$ cat src/rtl/ws2812_bit_enc.sv
// ws2812_bit_enc: WS2812 single-wire line encoder, one data bit per strobe.
// Each accepted bit becomes a high phase of T0H/T1H cycles followed by low
// to the end of a T_BIT-cycle period. A done pulse asks for the next bit.
// Optional build macro WS2812_EARLY_DONE_EN: done pulses DONE_LEAD cycles
// ahead of period end and a one-entry pending buffer keeps the line gapless.
//
// state  | meaning
// S_IDLE | line low, waiting for a strobe
// S_HIGH | high phase of the current bit, cnt runs 0..TH-1
// S_LOW  | low phase, cnt continues to T_BIT-1 then the period ends
module ws2812_bit_enc #(
    parameter logic [15:0] T0H       = 16'd80,
    parameter logic [15:0] T1H       = 16'd160,
    parameter logic [15:0] T_BIT     = 16'd250,
    parameter logic [15:0] DONE_LEAD = 16'd4
) (
    input  logic clk_in,
    input  logic rst_n_in,
    input  logic bit_rdy_in,
    input  logic bit_data_in,
    output logic ws2812_out,
    output logic bit_done_out,
    output logic busy_out,
    output logic ovf_err_out
);

    typedef enum logic [1:0] {
        S_IDLE = 2'd0,
        S_HIGH = 2'd1,
        S_LOW  = 2'd2
    } state_t;

    localparam logic [15:0] LAST_CNT = T_BIT - 16'd1;
    // An illegal timing set leaves the encoder inert instead of emitting a
    // malformed waveform; for legal sets this folds to a constant 1.
    localparam logic PARAMS_OK = (T0H != 16'd0) && (T0H < T1H) && (T1H < LAST_CNT) &&
                                 (DONE_LEAD != 16'd0) && (DONE_LEAD < (T_BIT - T1H));
`ifdef WS2812_EARLY_DONE_EN
    // The pending window opens in the same cycle the early done is visible,
    // so the done register is loaded one count earlier.
    localparam logic [15:0] PEND_CNT = LAST_CNT - DONE_LEAD;
    localparam logic [15:0] DONE_CNT = PEND_CNT - 16'd1;
`endif

    state_t      state_q, state_d;
    logic [15:0] cnt_q, cnt_d;
    logic        cur_bit_q, cur_bit_d;
    logic        ws_q, ws_d;
    logic        done_q, done_d;
    logic        busy_q, busy_d;
    logic        ovf_q, ovf_d;
    logic [15:0] th_len;
`ifdef WS2812_EARLY_DONE_EN
    logic        pend_vld_q, pend_vld_d;
    logic        pend_bit_q, pend_bit_d;
`endif

    assign th_len = cur_bit_q ? T1H : T0H;

    // Next-state, counter, strobe acceptance and overflow detection.
    always_comb begin
        state_d   = state_q;
        cnt_d     = cnt_q;
        cur_bit_d = cur_bit_q;
        done_d    = 1'b0;
        ovf_d     = ovf_q;
`ifdef WS2812_EARLY_DONE_EN
        pend_vld_d = pend_vld_q;
        pend_bit_d = pend_bit_q;
`endif
        case (state_q)
            S_IDLE: begin
                if (bit_rdy_in && PARAMS_OK) begin
                    state_d   = S_HIGH;
                    cnt_d     = 16'd0;
                    cur_bit_d = bit_data_in;
                end
            end
            S_HIGH: begin
                cnt_d = cnt_q + 16'd1;
                if (cnt_q == th_len - 16'd1) begin
                    state_d = S_LOW;
                end
                if (bit_rdy_in) begin
                    ovf_d = 1'b1;
                end
            end
            S_LOW: begin
                if (cnt_q == LAST_CNT) begin
                    cnt_d = 16'd0;
`ifdef WS2812_EARLY_DONE_EN
                    if (pend_vld_q) begin
                        state_d    = S_HIGH;
                        cur_bit_d  = pend_bit_q;
                        pend_vld_d = 1'b0;
                        if (bit_rdy_in) begin
                            ovf_d = 1'b1;
                        end
                    end else if (bit_rdy_in) begin
                        state_d   = S_HIGH;
                        cur_bit_d = bit_data_in;
                    end else begin
                        state_d = S_IDLE;
                    end
`else
                    done_d = 1'b1;
                    if (bit_rdy_in) begin
                        state_d   = S_HIGH;
                        cur_bit_d = bit_data_in;
                    end else begin
                        state_d = S_IDLE;
                    end
`endif
                end else begin
                    cnt_d = cnt_q + 16'd1;
                    if (bit_rdy_in) begin
`ifdef WS2812_EARLY_DONE_EN
                        if ((cnt_q >= PEND_CNT) && !pend_vld_q) begin
                            pend_vld_d = 1'b1;
                            pend_bit_d = bit_data_in;
                        end else begin
                            ovf_d = 1'b1;
                        end
`else
                        ovf_d = 1'b1;
`endif
                    end
                end
            end
            default: state_d = S_IDLE;
        endcase
`ifdef WS2812_EARLY_DONE_EN
        if ((state_q != S_IDLE) && (cnt_q == DONE_CNT)) begin
            done_d = 1'b1;
        end
`endif
        ws_d   = (state_d == S_HIGH);
        busy_d = (state_d != S_IDLE);
    end

    // State and registered outputs; reset drops the line at once.
    always_ff @(posedge clk_in or negedge rst_n_in) begin
        if (!rst_n_in) begin
            state_q   <= S_IDLE;
            cnt_q     <= 16'd0;
            cur_bit_q <= 1'b0;
            ws_q      <= 1'b0;
            done_q    <= 1'b0;
            busy_q    <= 1'b0;
            ovf_q     <= 1'b0;
        end else begin
            state_q   <= state_d;
            cnt_q     <= cnt_d;
            cur_bit_q <= cur_bit_d;
            ws_q      <= ws_d;
            done_q    <= done_d;
            busy_q    <= busy_d;
            ovf_q     <= ovf_d;
        end
    end

`ifdef WS2812_EARLY_DONE_EN
    // Pending bit buffer for strobes that arrive inside the early-done window.
    always_ff @(posedge clk_in or negedge rst_n_in) begin
        if (!rst_n_in) begin
            pend_vld_q <= 1'b0;
            pend_bit_q <= 1'b0;
        end else begin
            pend_vld_q <= pend_vld_d;
            pend_bit_q <= pend_bit_d;
        end
    end
`endif

    assign ws2812_out   = ws_q;
    assign bit_done_out = done_q;
    assign busy_out     = busy_q;
    assign ovf_err_out  = ovf_q;

endmodule

$ cat config.mk
export PLATFORM = asap7
export DESIGN_NAME = ws2812_bit_enc
export DESIGN_NICKNAME = d
export VERILOG_FILES = /design/src/rtl/ws2812_bit_enc.sv
export SDC_FILE = /design/constraint.sdc
export NUM_CORES = 1
export LEC_CHECK = 0
export ABC_AREA = 1
export BUFFER_PORTS_ARGS = -buffer_cell BUFx3_ASAP7_75t_R
export CAP_MARGIN = 10
export CORE_UTILIZATION = 58
export CORNER = TC
export CTS_CLUSTER_SIZE = 28
export DETAILED_ROUTE_END_ITERATION = 8
export PLACE_DENSITY_LB_ADDON = 0.1
export SYNTH_ARGS = -nofsm -noshare
export SYNTH_HDL_FRONTEND = slang
export SYNTH_SLANG_ARGS = --single-unit
$ cat constraint.sdc
# times in ps, capacitances in fF
create_clock -name clk_in -period 300 [get_ports clk_in]
set_input_delay 15 -clock clk_in [delete_from_list [all_inputs] [get_ports clk_in]]
set_output_delay 15 -clock clk_in [all_outputs]
set_load 5 [all_outputs]
; Word-level counts from Yosys, hierarchy flattened
; Cells that the tools add are included.
; W data, S select, Z words.
[word_totals]
ff_bits = 23
input_bits = 4
out_inout_bits = 4
wordCells = 42
[op_classes]
add_sub_neg = 2
eq_ne = 8
muxes = 17
reduce_logical = 8
[op_table]
columns = op, n
row1 = $pmux W16 S3, 1
row2 = $mux W16, 2
row3 = $add A16 B1 Y16 const B, 1
row4 = $eq A16 B16 Y1, 1
row5 = $eq A16 B8 Y1 const B, 1
row6 = $sub A8 B1 Y9 const B, 1
row7 = $mux W8, 1
row8 = $mux W1, 7
row9 = $mux W2, 3
row10 = $ne A2 B2 Y1 const B, 3
row11 = $pmux W2 S3, 1
row12 = $reduce_and A2 Y1, 3
row13 = $reduce_bool A2 Y1, 3
row14 = $eq A2 B1 Y1 const B, 2
row15 = $pmux W1 S2, 2
row16 = $reduce_bool A3 Y1, 1
row17 = $eq A2 B2 Y1 const B, 1
row18 = $logic_not A2 Y1, 1

; Depth between registers and ports, before layout
; Gate-level depths: netlist of the first run.
[depth]
ltp_word = 6
ltp_mapped = 9
ltp_nobuf = 9

; Worst setup path after synthesis of the first run
; No wires, ideal clock.
[synth_timing]
path_kind = register to register
startpoint = reg cnt_q[4]
endpoint = reg cnt_q[10]
arrival_time_ps = 221.5
slack_ps = 51.9
path_stages_with_launch = 8
n_path_buf = 0
synth_period_minus_slack_ps = 248.1
cell_sequence = DFFASRHQNx1 > NOR2x2 > AND2x2 > NAND2x1 > OAI21x1 > NAND2x2 > INVx1 > OAI21x1
[synth_via]
elab_chain_len = 3
word_cells_on_any_way = 4
[synth_lines]
columns = element, line
row1 = start: declaration, 46  ; logic [15:0] cnt_q, cnt_d;
row2 = start signal: assignment, 153  ; cnt_q <= cnt_d;
row3 = $add A16 B1 Y16 / $eq A16 B8 Y1 (equally long branches), "80, 115, 89"
row4 = $mux W16, 89  ; if (cnt_q == LAST_CNT) begin
row5 = $pmux W16 S3 *, 71  ; case (state_q)
; Every way passes the cells marked *; elsewhere a longest branch is shown, timed or not.
; A chain may end at the register's enable or synchronous reset.

; Worst setup path in the final report of the first run
[layout_timing]
startpoint = reg cnt_q[15]
endpoint = reg cnt_q[2]
[layout_via]
elab_chain_len = 3
[layout_lines]
columns = element, line
row1 = $eq A16 B8 Y1, 89
row2 = $mux W16, 89
row3 = $pmux W16 S3, 71
; No other way between the ends.

==> flow_metrics.tcl, run 1 <==
set metrics [dict create \
    vdd.ir_drop.worst_v 0.00466 \
    die_area_sq_um 66.1 \
    post_route_ant_nets 0 \
    core-area_sq_um 36.2 \
    tns_ps 0 \
    crit_type "register to register" \
    detailed_place.area_sq_um 24.9 \
    leakagePower_uw 0.0190 \
    clock-skew-final_ps 4.31 \
    post_drt_wl_per_cell_um 1.37 \
    maxSlewViolCount 0 \
    critical_path_arrival_ps 301 \
    stdcell_area_sq_um 25.5 \
    yosys_register_bits 22 \
    slew-limit-headroom 0.698 \
    cts_max_level 1 \
    drive_above_1_share 0.322 \
    fmax_mhz 3730 \
    worst-path-max-fanout 11 \
    tritoncts_num_sinks 22 \
    layout_commonest_cell "NAND2x1" \
    cts.repair_timing.setup_buffer_count 0 \
    cts_buffers 3 \
    yosysSeqAreaShare 0.383 \
    power_per_cell_area_nw_per_um2 12600 \
    tritoncts "done" \
    drt_pre_antenna_iters 2 \
    grt_max_degree 23 \
    chipWidth_um 8.13 \
    y_dimension_of_the_die_um 8.13 \
    dpl.hpwl_um 275 \
    cap_viol_max_count 0 \
    finalWorstSetupSlack_ps 32.0 \
    pre_cts_slack_ps 30.6 \
    ios 8 \
    detail_route.drc_violations 0 \
    synthToLayoutAreaGrowth_pct 17.1 \
    grt_resource_usage_total 0.0688 \
    rsz0062_at_grt "no" \
    postSynthCellCount 160 \
    std_cell_rows 22 \
    holdCritPathClass "input port to asynchronous set/reset pin" \
    max_slew.worst_pin.slew_ps 96.7 \
    grt-ovfl-total 0 \
    clock_latency_ps 48 \
    totalWireLength_um 336 \
    period_needed_ps 268 \
    run_status "finished, final reports clean" \
    total_power_consumption_of_the_routed_design_uw 322 \
    final_worst_hold_slack_ps 4.33 \
    critPathLaunchType "register" \
    timing.reg2reg.setup_slack_ps 32 \
    report.final.hold_viol_count 0 \
    timing.critical_path.required_ps 333 \
    grt_pass1_vias 1358 \
    critPathCaptureType "register" \
    ys_types 26 \
    finalNetCount 208 \
    setup_violations 0 \
    syn-cell-area_sq_um 21.8 \
    syn_area_per_cell_sq_um 0.136 \
    layout.cells.most_common_list "NAND2x1 (24), INVx1 (22), DFFASRHQNx1 (22), TIEHIx1 (22), NOR2x1 (21)" \
    routabilityCongestion 0.478 \
    layout_worst_path_cycle_share 0.893 \
    start_util 0.601 \
    num_vias 1354 \
    yosysWarnings 1 \
    diodes 0 \
    cts_root_buffer "BUFx2" \
    clock_path_buffers 2 \
    grt_pass1_wl_um 586 \
    buffer_ports.inserted 7 \
    first_iter_violations 16 \
    synth_top_cells_by_area "DFFASRHQNx1 (38%), NAND2x1 (9.6%), NOR2x1 (8.4%)" \
    route.detailed.vias_per_inst 5.50 \
    cts.clk_slew.worst_paths_ps 36 \
    yosysTopAreaCell "DFFASRHQNx1" \
    share_of_the_synthesized_area_in_the_top_cell_type 0.383 \
]
## report_power, final
part	leakage [uW]	total (uW)	switching [uW]	internal, uW
sequential	0.00351	135	34.9	100
clock	0.000205	35.6	25.1	10.5
combinational	0.0152	152	83.8	67.8
## per-stage QoR
step | std cells | util
after floorplan | 181 | -
after global placement | 237 | 0.686
after detailed placement | 237 | 0.686
after CTS | 245 | 0.702
after global routing | 246 | 0.704
final | 246 | 0.704
## repair_timing
action,CTS,global route
resized for setup,0,0
hold buffers,5,1
setup endpoints to repair,0,0
hold endpoints to repair,24,1
## critical path, stage by stage (launching register included)
cell and delay (ps):
DFFASRHQNx1 83, NAND2x1 26, NOR2x1 18, NAND2x2 20, OAI21x1 18, NAND2x2 32
BUFx3 31, OA21x2 23
## layout make-up
type                    count  area (sq um)
repair buffers             21          1.75
fillers                   207          10.7
clock buffers               3         0.219
flip-flops and latches     22          8.34
well taps                  44          1.28
tie cells                  22         0.962
inverters                  26          1.25
multi-input cells         108          11.7
## cell usage after synthesis
library cell   n
INVx5          1
NOR3x1         1
OR2x2          1
NAND2x1       24
NAND3x1        1
OAI22x1        2
NOR2x2         5
AND3x1         3
DFFASRHQNx1   22
AO21x2         8
NOR2x1        21
AO21x1         1
BUFx6f         3
OR4x1          1
XNOR2x2        1
OR3x1          2
OA21x2         3
INVx2          2
AOI21x1        5
INVx1         22
INVx3          1
TIEHIx1        1
NAND2x2        5
XOR2x2        10
AND2x2         4
OAI21x1       10
## metal layers
metal | routed length (um) | track usage | vias up
M7 | 0 | 0 | -
M6 | 0 | 0 | 0
M5 | 4 | 0.0203 | 0
M4 | 25 | 0.0125 | 7
M3 | 188 | 0.158 | 68
M2 | 117 | 0.140 | 727
M1 | - | - | 552
## logic make-up after synthesis
| family | share of synthesized area |
|---|---|
| buffers and inverters | 0.0776 |
| xor gates and xnor gates | 0.0810 |
| AOI/OAI and AO/OA | 0.149 |
| DFF | 0.383 |
| other | 0.00201 |
| and+or+nand+nor | 0.307 |
## registers in the layout, indices dropped and copies added, names as in the netlist
register      cells
cnt_q            16
bit_done_out      1
cur_bit_q         1
ws2812_out        1
busy_out          1
state_q           1
ovf_err_out       1
## worst paths after layout
check | from | endpoint | cells past startpoint
max in group asynchronous | rst_n_in | cnt_q[15] | 3
worst max register to register | cnt_q[15] | cnt_q[2] | 7
worst max-delay path | cnt_q[15] | cnt_q[2] | 7
min in group clk_in | bit_data_in | cur_bit_q | 5
worst min register to register | ovf_err_out | ovf_err_out | 2
worst min-delay path | rst_n_in | cnt_q[6] | 3
Note: power is estimated with default switching activity, not from simulation.
==> inputs of run 2 (changes only) <==
--- a/config.mk
+++ b/config.mk
@@ -12,7 +12,8 @@
 export CORNER = TC
 export CTS_CLUSTER_SIZE = 28
 export DETAILED_ROUTE_END_ITERATION = 8
-export PLACE_DENSITY_LB_ADDON = 0.1
+export HOLD_SLACK_MARGIN = 12.0
+export PLACE_DENSITY = 0.85
 export SYNTH_ARGS = -nofsm -noshare
 export SYNTH_HDL_FRONTEND = slang
 export SYNTH_SLANG_ARGS = --single-unit
==> run 2 against run 1 <==
Effect of this change:
- hold slack improved by 12 ps
- register-to-register slack got worse by 11 ps
- cell area rose by 0.51%
- sequential power barely moved
- power rose by 4.7%
- first-iteration DRC count rose by 31%
- largest cell class unchanged
==> flow_metrics.tcl, run 2 (same netlist as run 1, synthesis figures left out) <==
set metrics [dict create \
    dpl.hpwl_um 283 \
    setup_violations 0 \
    chipWidth_um 8.13 \
    tritoncts "done" \
    cts_root_buffer "BUFx2" \
    drive_above_1_share 0.325 \
    critPathTopFamily "flip-flops" \
    post_drt_wl_per_cell_um 1.44 \
    postCtsResizedCells 0 \
    tritoncts_num_sinks 22 \
    timing.critical_path.required_ps 330 \
    critical-path-max-stage-delay_ps 88 \
    diodes 0 \
    maxSlewViolCount 0 \
    cap_viol_max_count 0 \
    y_dimension_of_the_die_um 8.13 \
    clock-skew-final_ps 4.89 \
    wl_m2_um 124 \
    r2r.worst_path.cells 9 \
    slew-limit-headroom 0.696 \
    ios 8 \
    clock_latency_ps 49 \
    crit_path_top_delay_cell "DFFASRHQNx1" \
    stdcell_area_sq_um 25.6 \
    worstPathBufferInverterCount 2 \
    leakagePower_uw 0.0189 \
    first_iter_violations 21 \
    synthToLayoutAreaGrowth_pct 17.7 \
    buffer_ports.inserted 7 \
    timing.critical_path.depth 9 \
    vdd.ir_drop.worst_v 0.00368 \
    critical_path_cell_sequence "INVx1, NAND2x1, NOR2x1, NAND2x1, OAI21x1, NAND2x2, BUFx3, NAND2x1, OAI21x1" \
    detail_route.drc_violations 0 \
    holdCritPathClass "input port to register" \
    layout.cells.most_common_list "NAND2x1 (24), INVx1 (22), DFFASRHQNx1 (22), TIEHIx1 (22), NOR2x1 (21)" \
    grt_pass1_wl_um 611 \
    grt-ovfl-total 0 \
    layout_worst_path_cycle_share 0.930 \
    final_core_utilization 0.708 \
    drt_pre_antenna_iters 3 \
    routabilityCongestion 0.477 \
    critPathMostFrequentCell "NAND2x1" \
    fmax_mhz 3580 \
    core-area_sq_um 36.2 \
    cts_max_level 1 \
    dp_cells 234 \
    grt_resource_usage_total 0.0728 \
    grt_pass1_vias 1362 \
    registers.top_by_ff_count "cnt_q" \
    wl_m4_um 27 \
    route.detailed.vias_per_inst 5.69 \
    layout_commonest_cell "NAND2x1" \
    crit_type "register to register" \
    max_slew.worst_pin.slew_ps 97.4 \
    std_cell_rows 22 \
    layout.cells.non_filler 247 \
    worst_hold_path.num_cells 4 \
    run_status "finished, final reports clean" \
    start_util 0.601 \
    cts.repair_timing.setup_buffer_count 0 \
    route.m3.wl_um 195 \
    num_vias 1406 \
    power_per_cell_area_nw_per_um2 13100 \
    cts_buffers 3 \
    totalWireLength_um 356 \
    grt_max_degree 23 \
    worst-path-max-fanout 9 \
    critical_path_arrival_ps 309 \
    cts.clk_slew.worst_paths_ps 39 \
    report.final.hold_viol_count 0 \
    detailed_place.area_sq_um 24.6 \
    clock_path_buffers 2 \
    cts_hold_buf 9 \
    rsz0062_at_grt "no" \
    post_route_ant_nets 0 \
    period_needed_ps 279 \
    critPathLaunchType "register" \
    flip_flop_count_of_the_largest_register_after_layout 16 \
    top_signal_layer_used "M5" \
    die_area_sq_um 66.1 \
    finalNetCount 208 \
    tns_ps 0 \
    critPathCaptureType "register" \
]
==> run 2: report_power, final <==
group	leakage, uW	total [uW]	internal (uW)	switching [uW]
Clock	0.000443	48.1	21.5	26.6
Sequential	0.00351	137	100	36.5
Combinational	0.0149	152	68.4	84.0
Total	0.0189	337	190	147
==> run 2: worst min-delay path: stages <==
cell    delay (ps)
BUFx2           15
BUFx3           17
BUFx2           17
AO21x2          22
==> run 2: path summary, 6_finish.rpt <==
| path | slack (ps) | from | to |
|---|---|---|---|
| worst max-delay path | 21 | cnt_q[0] | cnt_q[15] |
| worst min-delay path | 17 | bit_rdy_in | ovf_err_out |
| worst max register to register | 21 | cnt_q[0] | cnt_q[15] |
| worst min register to register | 68 | ovf_err_out | ovf_err_out |
| max in group asynchronous | 254 | rst_n_in | cnt_q[14] |
| min in group asynchronous | 17 | rst_n_in | cur_bit_q |
==> run 2: layout make-up <==
type                       count  area [sq um]
multi-input combinational    108          11.7
fill                         182          10.6
sequential                    22          8.34
timing repair buffer          21          1.71
tap                           44          1.28
inverter                      26          1.25
tie                           22         0.962
clock buffer                   4         0.394
==> run 2: through the flow <==
step | hold WS [ps] | total power (uW) | worst slack (ps)
after CTS | 15.5 | 338 | 21.4
after global placement | 22.5 | 284 | 36.5
after global routing | 14.7 | 349 | 8.63
after floorplan | -6.16 | 269 | 51.9
after detailed placement | 22.8 | 289 | 24.7
final | 16.8 | 337 | 21.0
==> run 2: metal layers <==
| metal | up-vias | track usage |
|---|---|---|
| M7 | - | 0 |
| M6 | 0 | 0 |
| M5 | 0 | 0.0197 |
| M4 | 9 | 0.0137 |
| M3 | 66 | 0.162 |
| M2 | 778 | 0.156 |
| M1 | 553 | - |
==> inputs of run 3 (changes only) <==
--- a/config.mk
+++ b/config.mk
@@ -14,6 +14,8 @@
 export DETAILED_ROUTE_END_ITERATION = 8
 export HOLD_SLACK_MARGIN = 12.0
 export PLACE_DENSITY = 0.85
+export REMOVE_ABC_BUFFERS = 1
 export SYNTH_ARGS = -nofsm -noshare
 export SYNTH_HDL_FRONTEND = slang
 export SYNTH_SLANG_ARGS = --single-unit
+export TNS_END_PERCENT = 100
==> run 3 against run 2 <==
Effect of this change:
- sequential cell count stayed put
- combinational power hardly changed
- sequential power hardly changed
- via count is 0.21% lower
- routed wire length is 7.3% lower
- clock power is 17% lower
- hold slack worse by 1.2 ps
- critical path depth is 3 lower
- global-route usage is 0.33 points lower
- first-iteration DRC count is 57% lower
- sequential share of layout area is 0.074 points higher
==> flow_metrics.tcl, run 3 (same netlist as run 1, synthesis figures left out) <==
set metrics [dict create \
    detail_route.drc_violations 0 \
    maxSlewViolCount 0 \
    timing.critical_path.required_ps 333 \
    run_status "finished, final reports clean" \
    critical_path_arrival_ps 309 \
    power.combinational.fraction 0.465 \
    grt_pass1_wl_um 595 \
    drive_above_1_share 0.325 \
    chipWidth_um 8.13 \
    critPathCaptureType "register" \
    start_util 0.601 \
    totalWireLength_um 330 \
    layout.cells.most_common_list "NAND2x1 (24), INVx1 (22), DFFASRHQNx1 (22), TIEHIx1 (22), NOR2x1 (21)" \
    pwr-share-seq 0.414 \
    report.final.hold_viol_count 0 \
    ios 8 \
    period_needed_ps 276 \
    buffer_ports.inserted 7 \
    fmax_mhz 3620 \
    post_route_ant_nets 0 \
    flip_flop_and_latch_area_sq_um 8.34 \
    flip_flop_count_of_the_largest_register_after_layout 16 \
    die_area_sq_um 66.1 \
    diodes 0 \
    total_power_consumption_of_the_routed_design_uw 327 \
    worst-path-max-fanout 5 \
    switching_fraction_of_total_power 0.447 \
    leakagePower_uw 0.0187 \
    cts.clk_slew.worst_paths_ps 42 \
    cts_root_buffer "BUFx2" \
    dpl.hpwl_um 263 \
    max_slew.worst_pin.slew_ps 97.6 \
    registers.top_by_ff_count "cnt_q" \
    tritoncts "done" \
    critical_path.reg2reg.startpoint "ws2812_out" \
    layout.cells.non_filler 247 \
    clock_path_buffers 2 \
    postCtsResizedCells 0 \
    crit-reg2reg-capture "cnt_q[4]" \
    dp_cells 233 \
    grt_resource_usage_total 0.0696 \
    rsz0062_at_grt "no" \
    first_iter_violations 9 \
    timing.reg2reg.setup_slack_ps 24 \
    synthToLayoutAreaGrowth_pct 17.5 \
    post_drt_wl_per_cell_um 1.34 \
    grt-ovfl-total 0 \
    num_vias 1403 \
    clock-skew-final_ps 6.33 \
    grt_pass1_vias 1400 \
    routabilityCongestion 0.478 \
    critPathLaunchType "register" \
    clock_latency_ps 50 \
    layout_worst_path_cycle_share 0.920 \
    drt_pre_antenna_iters 2 \
    core-area_sq_um 36.2 \
    std_cell_rows 22 \
    fillers 183 \
    cts_max_level 1 \
    crit_type "register to register" \
    slew-limit-headroom 0.695 \
    holdCritPathClass "input port to asynchronous set/reset pin" \
    cap_viol_max_count 0 \
    grt_max_degree 23 \
    multi_input_comb_area_sq_um 11.7 \
    power.clock.fraction 0.122 \
    switching_power_uw 146 \
    setup_violations 0 \
    tns_ps 0 \
    layout_commonest_cell "NAND2x1" \
    y_dimension_of_the_die_um 8.13 \
    finalNetCount 208 \
    power_per_cell_area_nw_per_um2 12800 \
    r2r.worst_path.cells 6 \
    cts_buffers 3 \
    p_int_uw 181 \
    vdd.ir_drop.worst_v 0.00322 \
    route.detailed.vias_per_inst 5.68 \
    tritoncts_num_sinks 22 \
]
[run 3: repair_timing]
| action | in CTS | in global routing |
|---|---|---|
| hold buffers | 9 | 1 |
| setup buffers | 0 | 0 |
| hold endpoints to repair | 24 | 1 |
[run 3: power by group through the flow]
stage,Combinational (uW),Clock [uW],Sequential (uW)
5_1_grt,160,43.1,137
3_3_place_gp,146,0,137
4_1_cts,153,40.6,135
2_1_floorplan,132,0,135
6_report,152,39.8,135
3_5_place_dp,149,0,138
[run 3: worst max-delay path, cell delays in order, from the launching register on]
cell and delay, ps:
DFFASRHQNx1 84, NOR2x1 29, NOR2x1 23, NAND2x1 39, NAND2x1 24, XOR2x2 37
OA21x2 21
[run 3: stage by stage]
stage | hold WS, ps | area (sq um) | utilization | setup WS [ps]
after detailed placement | 23.3 | 24.6 | 0.678 | 35.0
after CTS | 12.8 | 25.5 | 0.704 | 25.8
after global placement | 23.3 | 24.6 | 0.678 | 36.5
after floorplan | -6.16 | 22.3 | - | 1.25
after global routing | 17.1 | 25.6 | 0.706 | 14.9
final | 15.6 | 25.6 | 0.706 | 24.1
[run 3: cell type report]
class / instances / share of cell area
Tie cell: 22 / 0.0376
Clock buffer: 3 / 0.00855
Sequential cell: 22 / 0.326
Clock inverter: 1 / 0.00285
Tap cell: 44 / 0.0501
Timing Repair Buffer: 21 / 0.0684
Inverter: 26 / 0.0490
Multi-Input combinational cell: 108 / 0.458
[run 3: worst max-delay path by stage]
stage                    start        end  slack, ps  cells past startpoint
finish              ws2812_out   cnt_q[4]         24                      6
floorplan           ws2812_out   cnt_q[4]          1                      7
detailed placement    cnt_q[0]   busy_out         35                      8
CTS                   cnt_q[0]  cur_bit_q         26                     11
global route          cnt_q[0]  cur_bit_q         15                     11
global placement    ws2812_out   cnt_q[4]         37                      7
[run 3: metal layers]
layer	global-route usage	wire [um]
M4	0.0125	25
M3	0.164	188
M2	0.136	109
M7	0	0
M5	0.0223	7
M6	0	0
